<file path="src/rtl/servo_pkg.sv">
// Shared types and defaults for the servo command path.
package servo_pkg;

  localparam int unsigned DUTY_W        = 8;
  localparam int unsigned DUTY_MIN_DEF  = 0;
  localparam int unsigned DUTY_MAX_DEF  = 128;
  localparam int unsigned DUTY_INIT_DEF = 64;

  typedef enum logic {
    IDLE  = 1'b0,
    LATCH = 1'b1
  } state_t;

  // Limit a requested position to the legal duty window.
  function automatic logic [DUTY_W-1:0] clamp_duty(
    input logic [DUTY_W-1:0] v,
    input logic [DUTY_W-1:0] lo,
    input logic [DUTY_W-1:0] hi
  );
    if (v >= hi) begin
      return hi;
    end else if (v <= lo) begin
      return lo;
    end else begin
      return v;
    end
  endfunction

endpackage

</file>
<file path="src/rtl/servo_frame_timer.sv">
// Free-running servo frame counter with a registered end-of-frame pulse.
module servo_frame_timer #(
  parameter int unsigned FRAME_CYCLES = 1000000
) (
  input  logic clock,
  input  logic reset,
  output logic frame_tick
);

  localparam int unsigned     CNT_W    = $clog2(FRAME_CYCLES);
  localparam logic [CNT_W-1:0] LAST     = CNT_W'(FRAME_CYCLES - 1);
  localparam logic [CNT_W-1:0] PRE_LAST = CNT_W'(FRAME_CYCLES - 2);

  logic [CNT_W-1:0] r_cnt;
  logic             r_tick;

  // Counter wraps at LAST; tick is registered so it coincides with count == LAST.
  always_ff @(posedge clock) begin
    if (reset) begin
      r_cnt  <= '0;
      r_tick <= 1'b0;
    end else begin
      r_cnt  <= (r_cnt == LAST) ? '0 : r_cnt + 1'b1;
      r_tick <= (r_cnt == PRE_LAST);
    end
  end

  assign frame_tick = r_tick;

endmodule

</file>
<file path="src/rtl/servo_ramp_ctrl.sv">
// Rate-limited duty command for the servo PWM generator: one bounded step per frame,
// each new duty handed over with a fixed-length latch strobe.
module servo_ramp_ctrl
  import servo_pkg::*;
#(
  parameter int unsigned FRAME_CYCLES = 1000000,
  parameter int unsigned LATCH_CYCLES = 1024,
  parameter int unsigned STEP         = 1,
  parameter int unsigned DUTY_MIN     = DUTY_MIN_DEF,
  parameter int unsigned DUTY_MAX     = DUTY_MAX_DEF,
  parameter int unsigned DUTY_INIT    = DUTY_INIT_DEF
) (
  input  logic              clock,
  input  logic              reset,
  input  logic [DUTY_W-1:0] target,
  input  logic              target_valid,
  output logic [DUTY_W-1:0] duty,
  output logic              latch,
  output logic              at_target,
  output logic              frame_tick
);

  localparam int unsigned       DIFF_W = DUTY_W + 1;
  localparam int unsigned       LCNT_W = $clog2(LATCH_CYCLES) + 1;
  localparam logic [DUTY_W-1:0] D_MIN  = DUTY_W'(DUTY_MIN);
  localparam logic [DUTY_W-1:0] D_MAX  = DUTY_W'(DUTY_MAX);
  localparam logic [DUTY_W-1:0] D_INIT = DUTY_W'(DUTY_INIT);
  localparam logic [DIFF_W-1:0] STEP_V = DIFF_W'(STEP);
  localparam logic [LCNT_W-1:0] L_LAST = LCNT_W'(LATCH_CYCLES - 1);

  state_t            r_state;
  state_t            w_state_nxt;
  logic [DUTY_W-1:0] r_duty;
  logic [DUTY_W-1:0] w_duty_nxt;
  logic [DUTY_W-1:0] r_tgt;
  logic [DUTY_W-1:0] w_tgt_nxt;
  logic              r_sync;
  logic              w_sync_nxt;
  logic [LCNT_W-1:0] r_lcnt;
  logic [LCNT_W-1:0] w_lcnt_nxt;
  logic              r_latch;
  logic              w_latch_nxt;
  logic              r_at_target;
  logic              w_at_target_nxt;
  logic              w_tick;
  logic [DIFF_W-1:0] w_up_diff;
  logic [DIFF_W-1:0] w_dn_diff;
  logic [DIFF_W-1:0] w_up_step;
  logic [DIFF_W-1:0] w_dn_step;

  servo_frame_timer #(
    .FRAME_CYCLES(FRAME_CYCLES)
  ) u_frame_timer (
    .clock      (clock),
    .reset      (reset),
    .frame_tick (w_tick)
  );

  // Distance to target in 9 bits; the step is capped by it so duty never overshoots.
  assign w_up_diff = {1'b0, r_tgt} - {1'b0, r_duty};
  assign w_dn_diff = {1'b0, r_duty} - {1'b0, r_tgt};
  assign w_up_step = (w_up_diff < STEP_V) ? w_up_diff : STEP_V;
  assign w_dn_step = (w_dn_diff < STEP_V) ? w_dn_diff : STEP_V;

  // State, duty, target and latch-counter registers.
  always_ff @(posedge clock) begin
    if (reset) begin
      r_state     <= IDLE;
      r_duty      <= D_INIT;
      r_tgt       <= D_INIT;
      r_sync      <= 1'b1;
      r_lcnt      <= '0;
      r_latch     <= 1'b0;
      r_at_target <= 1'b0;
    end else begin
      r_state     <= w_state_nxt;
      r_duty      <= w_duty_nxt;
      r_tgt       <= w_tgt_nxt;
      r_sync      <= w_sync_nxt;
      r_lcnt      <= w_lcnt_nxt;
      r_latch     <= w_latch_nxt;
      r_at_target <= w_at_target_nxt;
    end
  end

  // Next-state, step and registered-output logic; outputs follow the next state so
  // latch rises together with the new duty.
  always_comb begin
    w_state_nxt     = r_state;
    w_duty_nxt      = r_duty;
    w_tgt_nxt       = r_tgt;
    w_sync_nxt      = r_sync;
    w_lcnt_nxt      = '0;
    w_latch_nxt     = 1'b0;
    w_at_target_nxt = 1'b0;

    if (target_valid) begin
      w_tgt_nxt = clamp_duty(target, D_MIN, D_MAX);
    end

    case (r_state)
      IDLE: begin
        if (w_tick && ((r_duty != r_tgt) || r_sync)) begin
          w_state_nxt = LATCH;
          w_sync_nxt  = 1'b0;
          if (r_duty < r_tgt) begin
            w_duty_nxt = r_duty + DUTY_W'(w_up_step);
          end else if (r_duty > r_tgt) begin
            w_duty_nxt = r_duty - DUTY_W'(w_dn_step);
          end
        end
      end
      LATCH: begin
        if (r_lcnt == L_LAST) begin
          w_state_nxt = IDLE;
        end else begin
          w_lcnt_nxt = r_lcnt + 1'b1;
        end
      end
      default: w_state_nxt = IDLE;
    endcase

    w_latch_nxt     = (w_state_nxt == LATCH);
    w_at_target_nxt = (w_duty_nxt == w_tgt_nxt) && (w_state_nxt == IDLE) && !w_sync_nxt;
  end

`ifndef SYNTHESIS
  // A frame boundary must never land inside a latch window.
  always @(posedge clock) begin
    if (!reset) begin
      assert (!(w_tick && (r_state == LATCH)));
    end
  end
`endif

  assign duty       = r_duty;
  assign latch      = r_latch;
  assign at_target  = r_at_target;
  assign frame_tick = w_tick;

endmodule
</file>
<file path="config.mk">
export PLATFORM = asap7
export DESIGN_NAME = servo_ramp_ctrl
export DESIGN_NICKNAME = d
export VERILOG_FILES = /design/src/rtl/servo_pkg.sv /design/src/rtl/servo_frame_timer.sv /design/src/rtl/servo_ramp_ctrl.sv
export SDC_FILE = /design/constraint.sdc
export NUM_CORES = 1
export LEC_CHECK = 0
export ABC_AREA = 1
export BUFFER_PORTS_ARGS = -buffer_cell BUFx2_ASAP7_75t_R
export CAP_MARGIN = 20
export CELL_PAD_IN_SITES_DETAIL_PLACEMENT = 2
export CELL_PAD_IN_SITES_GLOBAL_PLACEMENT = 2
export CORE_UTILIZATION = 43
export CORNER = TC
export DETAILED_ROUTE_END_ITERATION = 10
export GPL_TIMING_DRIVEN = 0
export PLACE_DENSITY = 0.95
export SYNTH_ARGS = -nofsm -noshare
export SYNTH_HDL_FRONTEND = slang
export SYNTH_SLANG_ARGS = --single-unit
</file>
<file path="constraint.sdc">
# times in ps, capacitances in fF
create_clock -name clock -period 790 [get_ports clock]
set_clock_uncertainty 5 [all_clocks]
set_input_delay 158 -clock clock [delete_from_list [all_inputs] [get_ports clock]]
set_output_delay 158 -clock clock [all_outputs]
set_load 2 [all_outputs]
</file>
==> key figures, run 1 <==
Route
  – First-pass DRT Iterations: 4
  – M3 routed WL: 577 um
  – WL final: 1.098 mm
  – DRC viols: 0
  – DR WL/cell: 1.954 um
  – Via count: 3623
  – Routed wl M4: 39 um
  – M2 wire length: 466 um
  – Initial DRC count: 32
  – Via-to-Cell Ratio: 6.447
  – Antenna-violating nets left: 0

STA
  – RSZ-0062 raised after global routing: no
  – Final Setup Violations: 0
  – Fin. max-slew vios: 0
  – Final hold violations: 0
  – F_max: 2323 MHz
  – Final worst slack: 359.5 ps
  – Setup TNS: 0 ps
  – Period utilisation layout: 0.5450
  – Worst Max-Slew Pin Slew: 118.0 ps
  – Normalized max-slew margin: 0.6314
  – Final min period: 430.5 ps

Critical path
  – Critical Path Start Type: flip-flop
  – Data arrival, critical path: 489 ps
  – R2r worst-path depth: 14
  – R2r setup slk: 359 ps
  – Req. time, crit path: 848 ps
  – Worst r2r src: r_tgt[5]
  – Critical Path Fanout Max: 8
  – Crit-path slowest cell: DFFHQNx1
  – CP peak stage delay: 76 ps
  – FF-to-FF End: at_target
  – CP startpoint: r_tgt[5]
  – Critical Path, Cell by Cell: XOR2x2 -> NOR2x1 -> NAND2x2 -> NOR2x1 -> AOI21x1 -> INVx5 -> AOI21x1 -> AOI21x1 -> INVx2 -> AOI21x1 -> OAI21x1 -> NOR2x1 -> NAND2x1 -> NOR2x1
  – Crit Path Category: reg -> reg
  – Crit path capture type: flip-flop

Layout
  – Final design utilization: 0.4846
  – Nets: 492
  – Layout cell share with drive strength beyond 1: 0.2012
  – Area delta synth->final: 9.166%
  – Antenna cell count: 0

CTS
  – CTS Root Cell: BUFx4
  – Postcts setup bufs: 0
  – CTS buffer count: 5
  – Post-CTS resize count: 0
  – H-tree depth: 2
  – Clk Latency, worst-skew pair: 61 ps
  – Worst-path clk slew: 33 ps
  – Max Root-Sink Buffers: 2
  – CTS tree: built
  – Cts hold-fix bufs: 0
  – Clk sink count: 51

Power
  – Max IR drop VDD: 0.001140 V
  – Leakage power: 0.05102 uW
  – Power per cell area: 2619 nW/um^2

Synth
  – Yosys cell types: 30
  – Post-synthesis sequential area ratio: 0.2816
  – Syn avg cell area: 0.1163 um^2
  – Syn Nets: 465
  – Async SR Flop Fraction: 0
  – Seq cells post-synth: 51
  – Yosys warns: 1
  – Netlist Area Pre-Place: 52.81 um^2
  – Most used DFF post-synth: DFFHQNx1
  – Cells after Synth: 454

Global route
  – Number of global-route vias before repair: 3759
  – GRT overflow: 0
  – Largest net degree at the start of global routing: 19
  – Overall Global Routing Usage: 0.08327
  – Global-route wire length before repair: 1.807 mm

Place
  – Final HPWL DP: 861.8 um
  – Port Buffers: 20
  – Routability cong.: 0.5494
  – Pre-CTS setup slack: 343.7 ps

Hold path
  – Hold Startpoint: u_frame_timer.r_cnt[16]
  – Hold EP: u_frame_timer.r_cnt[16]
  – Hold crit path type: reg -> reg
  – Worst hold stages: 1

Floorplanning
  – Die Ht: 13.08 um
  – Cell Rows: 40
  – Core Region: 119.0 um^2
  – Initial Util: 0.4439
  – Die ar.: 171.1 um^2
  – Number of I/O pins: 22
  – Die width: 13.08 um

Run
  – Max cap viols: 0

Status
  – Status: finished clean
[metal layers]
metal | vias to the layer above | GRT usage | share of wire
M4 | 19 | 0.01587 | 0.036
M3 | 72 | 0.1822 | 0.53
M1 | 1500 | - | -
M7 | - | 0 | 0
M2 | 2032 | 0.1888 | 0.42
M6 | 0 | 0 | 0
M5 | 0 | 0.01419 | 0.014
[area by class of cell]
type	instances	area, um^2
Inverter	78	3.558
Clock inverter	3	0.5395
Sequential cell	51	14.87
Fill cell	816	61.32
Tap cell	80	2.333
Timing Repair Buffer	20	1.458
Buffer	14	1.414
Multi-Input combinational cell	311	32.97
Clock buffer	5	0.5103
[through the flow]
step                hold WS, ps  power (uW)  std cells  area (um^2)
floorplan                 51.58       106.2        454        52.81
global placement          54.09       109.8        554        56.60
CTS                       55.15       151.7        562        57.65
global route              58.67       155.2        562        57.65
finish                    55.01       151.0        562        57.65
detailed placement        54.81       110.5        554        56.60
[cells in the mapped netlist, types with 6 or more instances]
library cell / instances / area (um^2)
AND2x2: 19 / 1.662
AND3x1: 21 / 1.837
AO21x1: 19 / 1.662
AO22x1: 7 / 0.9185
AOI21x1: 41 / 4.782
DFFHQNx1: 51 / 14.87
INVx1: 71 / 3.106
INVx2: 6 / 0.3499
NAND2x1: 53 / 4.636
NAND3x1: 11 / 1.764
NOR2x1: 58 / 5.074
NOR3x1: 6 / 0.9623
OA21x2: 8 / 0.8165
OAI21x1: 35 / 4.082
XNOR2x2: 9 / 1.443
XOR2x2: 7 / 1.123
[critical path, delay by kind of cell, from the launching register on]
family                 cells  cell delay (ps)
AO/OA/AOI/OAI              5              148
XOR/XNOR                   1               46
buffers and inverters      2               45
flip-flops                 1               76
AND/OR/NAND/NOR            6              108
[registers in the layout, summed over array words and instances, names as in the netlist]
signal,cells
r_tgt,8
at_target,1
duty,8
latch,1
r_lcnt,11
u_frame_timer.frame_tick,1
r_sync,1
u_frame_timer.r_cnt,20
[power by group]
part / switching, uW / internal [uW] / total (uW)
sequential: 1.45 / 76.7 / 78.2
combinational: 19.6 / 9.32 / 28.9
clock: 29.5 / 14.3 / 43.9
total: 50.6 / 100 / 151
[cells in the final DEF (no fill, tap or decap), drive strengths merged, types with 7 or more instances in the layout]
| master | instances |
|---|---|
| AND2 | 19 |
| NOR2 | 60 |
| AND3 | 21 |
| NAND2 | 55 |
| XNOR2 | 9 |
| AO21 | 19 |
| AOI21 | 41 |
| OAI21 | 35 |
| XOR2 | 9 |
| BUF | 39 |
| AO22 | 7 |
| NAND3 | 11 |
| OA21 | 8 |
| INV | 80 |
| DFFHQN | 51 |
[how the worst max path moves through the flow]
stage / slack, ps / endpoint / cells past startpoint
global route: 338 / u_frame_timer.r_cnt[16] / 14
finish: 359 / at_target / 14
detailed placement: 344 / at_target / 11
global placement: 351 / at_target / 11
floorplan: 403 / at_target / 13
CTS: 358 / u_frame_timer.r_cnt[16] / 14
[logic make-up (layout without fill, tap and decap cells)]
logic type,after synthesis,in the layout,synth area share
and+or+nand+nor,181,181,0.3313
xor gates and xnor gates,18,18,0.05522
buffers and inverters,92,120,0.09415
DFF,51,51,0.2816
AOI/OAI and AO/OA,112,112,0.2377
(Power assumes the default switching activity.)
==> run 2: changes to the inputs <==
--- a/config.mk
+++ b/config.mk
@@ -10,11 +10,11 @@
 export CAP_MARGIN = 20
 export CELL_PAD_IN_SITES_DETAIL_PLACEMENT = 2
 export CELL_PAD_IN_SITES_GLOBAL_PLACEMENT = 2
-export CORE_UTILIZATION = 43
+export CORE_UTILIZATION = 40
 export CORNER = TC
 export DETAILED_ROUTE_END_ITERATION = 10
 export GPL_TIMING_DRIVEN = 0
-export PLACE_DENSITY = 0.95
+export PLACE_DENSITY = 0.91
 export SYNTH_ARGS = -nofsm -noshare
 export SYNTH_HDL_FRONTEND = slang
 export SYNTH_SLANG_ARGS = --single-unit
==> constraint.sdc (replaced) <==
# times in ps, capacitances in fF
create_clock -name clock -period 415 [get_ports clock]
set_clock_uncertainty 5 [all_clocks]
set_input_delay 83 -clock clock [delete_from_list [all_inputs] [get_ports clock]]
set_output_delay 83 -clock clock [all_outputs]
set_load 2 [all_outputs]
==> key figures, run 2 (same netlist as run 1, synthesis figures left out) <==
Floorplanning
  – Core Region: 129.8 um^2
  – Die Ht: 13.49 um
  – Die ar.: 182.0 um^2
  – Initial Util: 0.4068
  – Die width: 13.49 um
  – Number of I/O pins: 22
  – Cell Rows: 42

Route
  – Via count: 3698
  – Via-to-Cell Ratio: 6.387
  – WL final: 1.097 mm
  – Initial DRC count: 56
  – Antenna-violating nets left: 0
  – DR WL/cell: 1.895 um
  – DRC viols: 0
  – First-pass DRT Iterations: 3

STA
  – Final min period: 398.3 ps
  – Setup TNS: 0 ps
  – F_max: 2511 MHz
  – Final hold violations: 0
  – Fin. max-slew vios: 0
  – Period utilisation layout: 0.9597
  – Hold_ws: 44.27 ps
  – Worst Max-Slew Pin Slew: 84.78 ps
  – Final worst slack: 16.73 ps
  – Final Setup Violations: 0
  – Normalized max-slew margin: 0.7350

Layout
  – Area delta synth->final: 12.01%
  – Biggest register: u_frame_timer.r_cnt
  – Layout cell share with drive strength beyond 1: 0.2384
  – Nets: 506
  – Commonest non-fill, non-tap cell in the layout: INVx1
  – Largest register FFs: 20
  – Antenna cell count: 0
  – Commonest cells after routing, fill and taps aside: 70 x INVx1, 56 x NOR2x1, 50 x NAND2x1, 50 x DFFHQNx1, 41 x AOI21x1
  – Biggest regs: u_frame_timer.r_cnt (20), r_lcnt (11)

Critical path
  – Critical Path Start Type: flip-flop
  – R2r setup slk: 17 ps
  – Crit path to: at_target
  – Crit path capture type: flip-flop
  – CP startpoint: duty[3]
  – Critical Path Fanout Max: 9
  – R2r worst-path depth: 15
  – FF-to-FF End: at_target
  – Data arrival, critical path: 444 ps
  – Worst r2r src: duty[3]
  – Req. time, crit path: 460 ps
  – Crit Path Category: reg -> reg

CTS
  – CTS tree: built
  – Clk sink count: 51
  – Max Root-Sink Buffers: 2
  – H-tree depth: 2
  – CTS buffer count: 5
  – CTS Root Cell: BUFx4
  – Worst-path clk slew: 31 ps
  – Clk Latency, worst-skew pair: 61 ps
  – Cts hold-fix bufs: 0

Place
  – Routability cong.: 0.5325
  – Pre-CTS setup slack: -12.58 ps
  – Port Buffers: 20
  – Final HPWL DP: 849.8 um

Run
  – Max cap viols: 0

Hold path
  – Hold crit path type: in -> reg

Power
  – Max IR drop VDD: 0.001755 V
  – Power per cell area: 4876 nW/um^2
  – Leakage power: 0.05386 uW

Global route
  – Overall Global Routing Usage: 0.07720
  – GRT overflow: 0
  – Number of global-route vias before repair: 3848
  – Global-route wire length before repair: 1.797 mm
  – Largest net degree at the start of global routing: 16

Status
  – Status: finished clean
run 2: cell types whose count changed in the layout (fill, tap and decap cells not counted), moves of 2 or more:
| cell | change |
|---|---|
| BUFx4f | +3 |
| BUFx3 | +11 |
| NAND2x1 | -3 |
| NOR2x1 | -2 |
| NOR2x2 | +2 |
| NAND2x2 | +3 |
run 2: layout make-up:
| cell class | count | area [um^2] |
|---|---|---|
| fillers | 834 | 70.67 |
| multi-input cells | 311 | 33.27 |
| flip-flops and latches | 51 | 14.89 |
| inverters | 78 | 3.587 |
| repair buffers | 34 | 2.741 |
| well taps | 84 | 2.449 |
| plain buffers | 14 | 1.473 |
| clock buffers | 6 | 0.6269 |
| clock inverters | 1 | 0.1166 |
run 2: stage by stage:
step                total power [uW]  area (um^2)    util  std cells
floorplan                      202.2        52.81       -        454
global placement               208.9        56.72  0.4369        558
detailed placement             209.7        56.72  0.4369        558
CTS                            284.9        57.81  0.4453        569
global route                   296.6        59.15  0.4556        579
finish                         288.4        59.15  0.4556        579
run 2: power by group:
part / internal (uW) / total [uW] / switching [uW]
logic: 21.7 / 60.1 / 38.4
registers: 146 / 149 / 2.53
clock network: 28.3 / 79.6 / 51.3
total: 196 / 288 / 92.2
run 2: routing by layer:
metal | routed length, um | vias to the layer above | global-route usage
M1 | - | 1527 | -
M2 | 462 | 2073 | 0.1744
M3 | 570 | 80 | 0.1650
M4 | 46 | 18 | 0.01855
M5 | 18 | 0 | 0.01431
M6 | 0 | 0 | 0
M7 | 0 | - | 0
run 2: what timing repair did:
action,CTS,global route
gates resized for setup,0,11
setup buffers,4,10
pin swaps,1,7
setup endpoints to repair,3,8
cloned,0,0
run 2: how the worst min path moves through the flow:
stage	startpoint	end	slack, ps	cells past startpoint
CTS	reset	r_tgt[7]	43	2
global placement	u_frame_timer.r_cnt[3]	u_frame_timer.r_cnt[3]	54	1
detailed placement	u_frame_timer.r_cnt[3]	u_frame_timer.r_cnt[3]	55	1
global route	reset	r_tgt[7]	43	2
floorplan	u_frame_timer.r_cnt[16]	u_frame_timer.r_cnt[16]	52	1
finish	reset	r_tgt[7]	44	2
run 2: critical path, stage by stage (launching register included):
cell      delay (ps)
DFFHQNx1          59
BUFx6f            26
XNOR2x2           38
NAND2x1           27
NOR2x1            30
AOI21x1           27
NAND2x2           20
NOR2x1            20
NAND2x1           13
OAI21x1           24
INVx1             22
OAI21x1           22
AOI21x1           15
NOR2x1            14
NAND2x1           11
NOR2x1            10
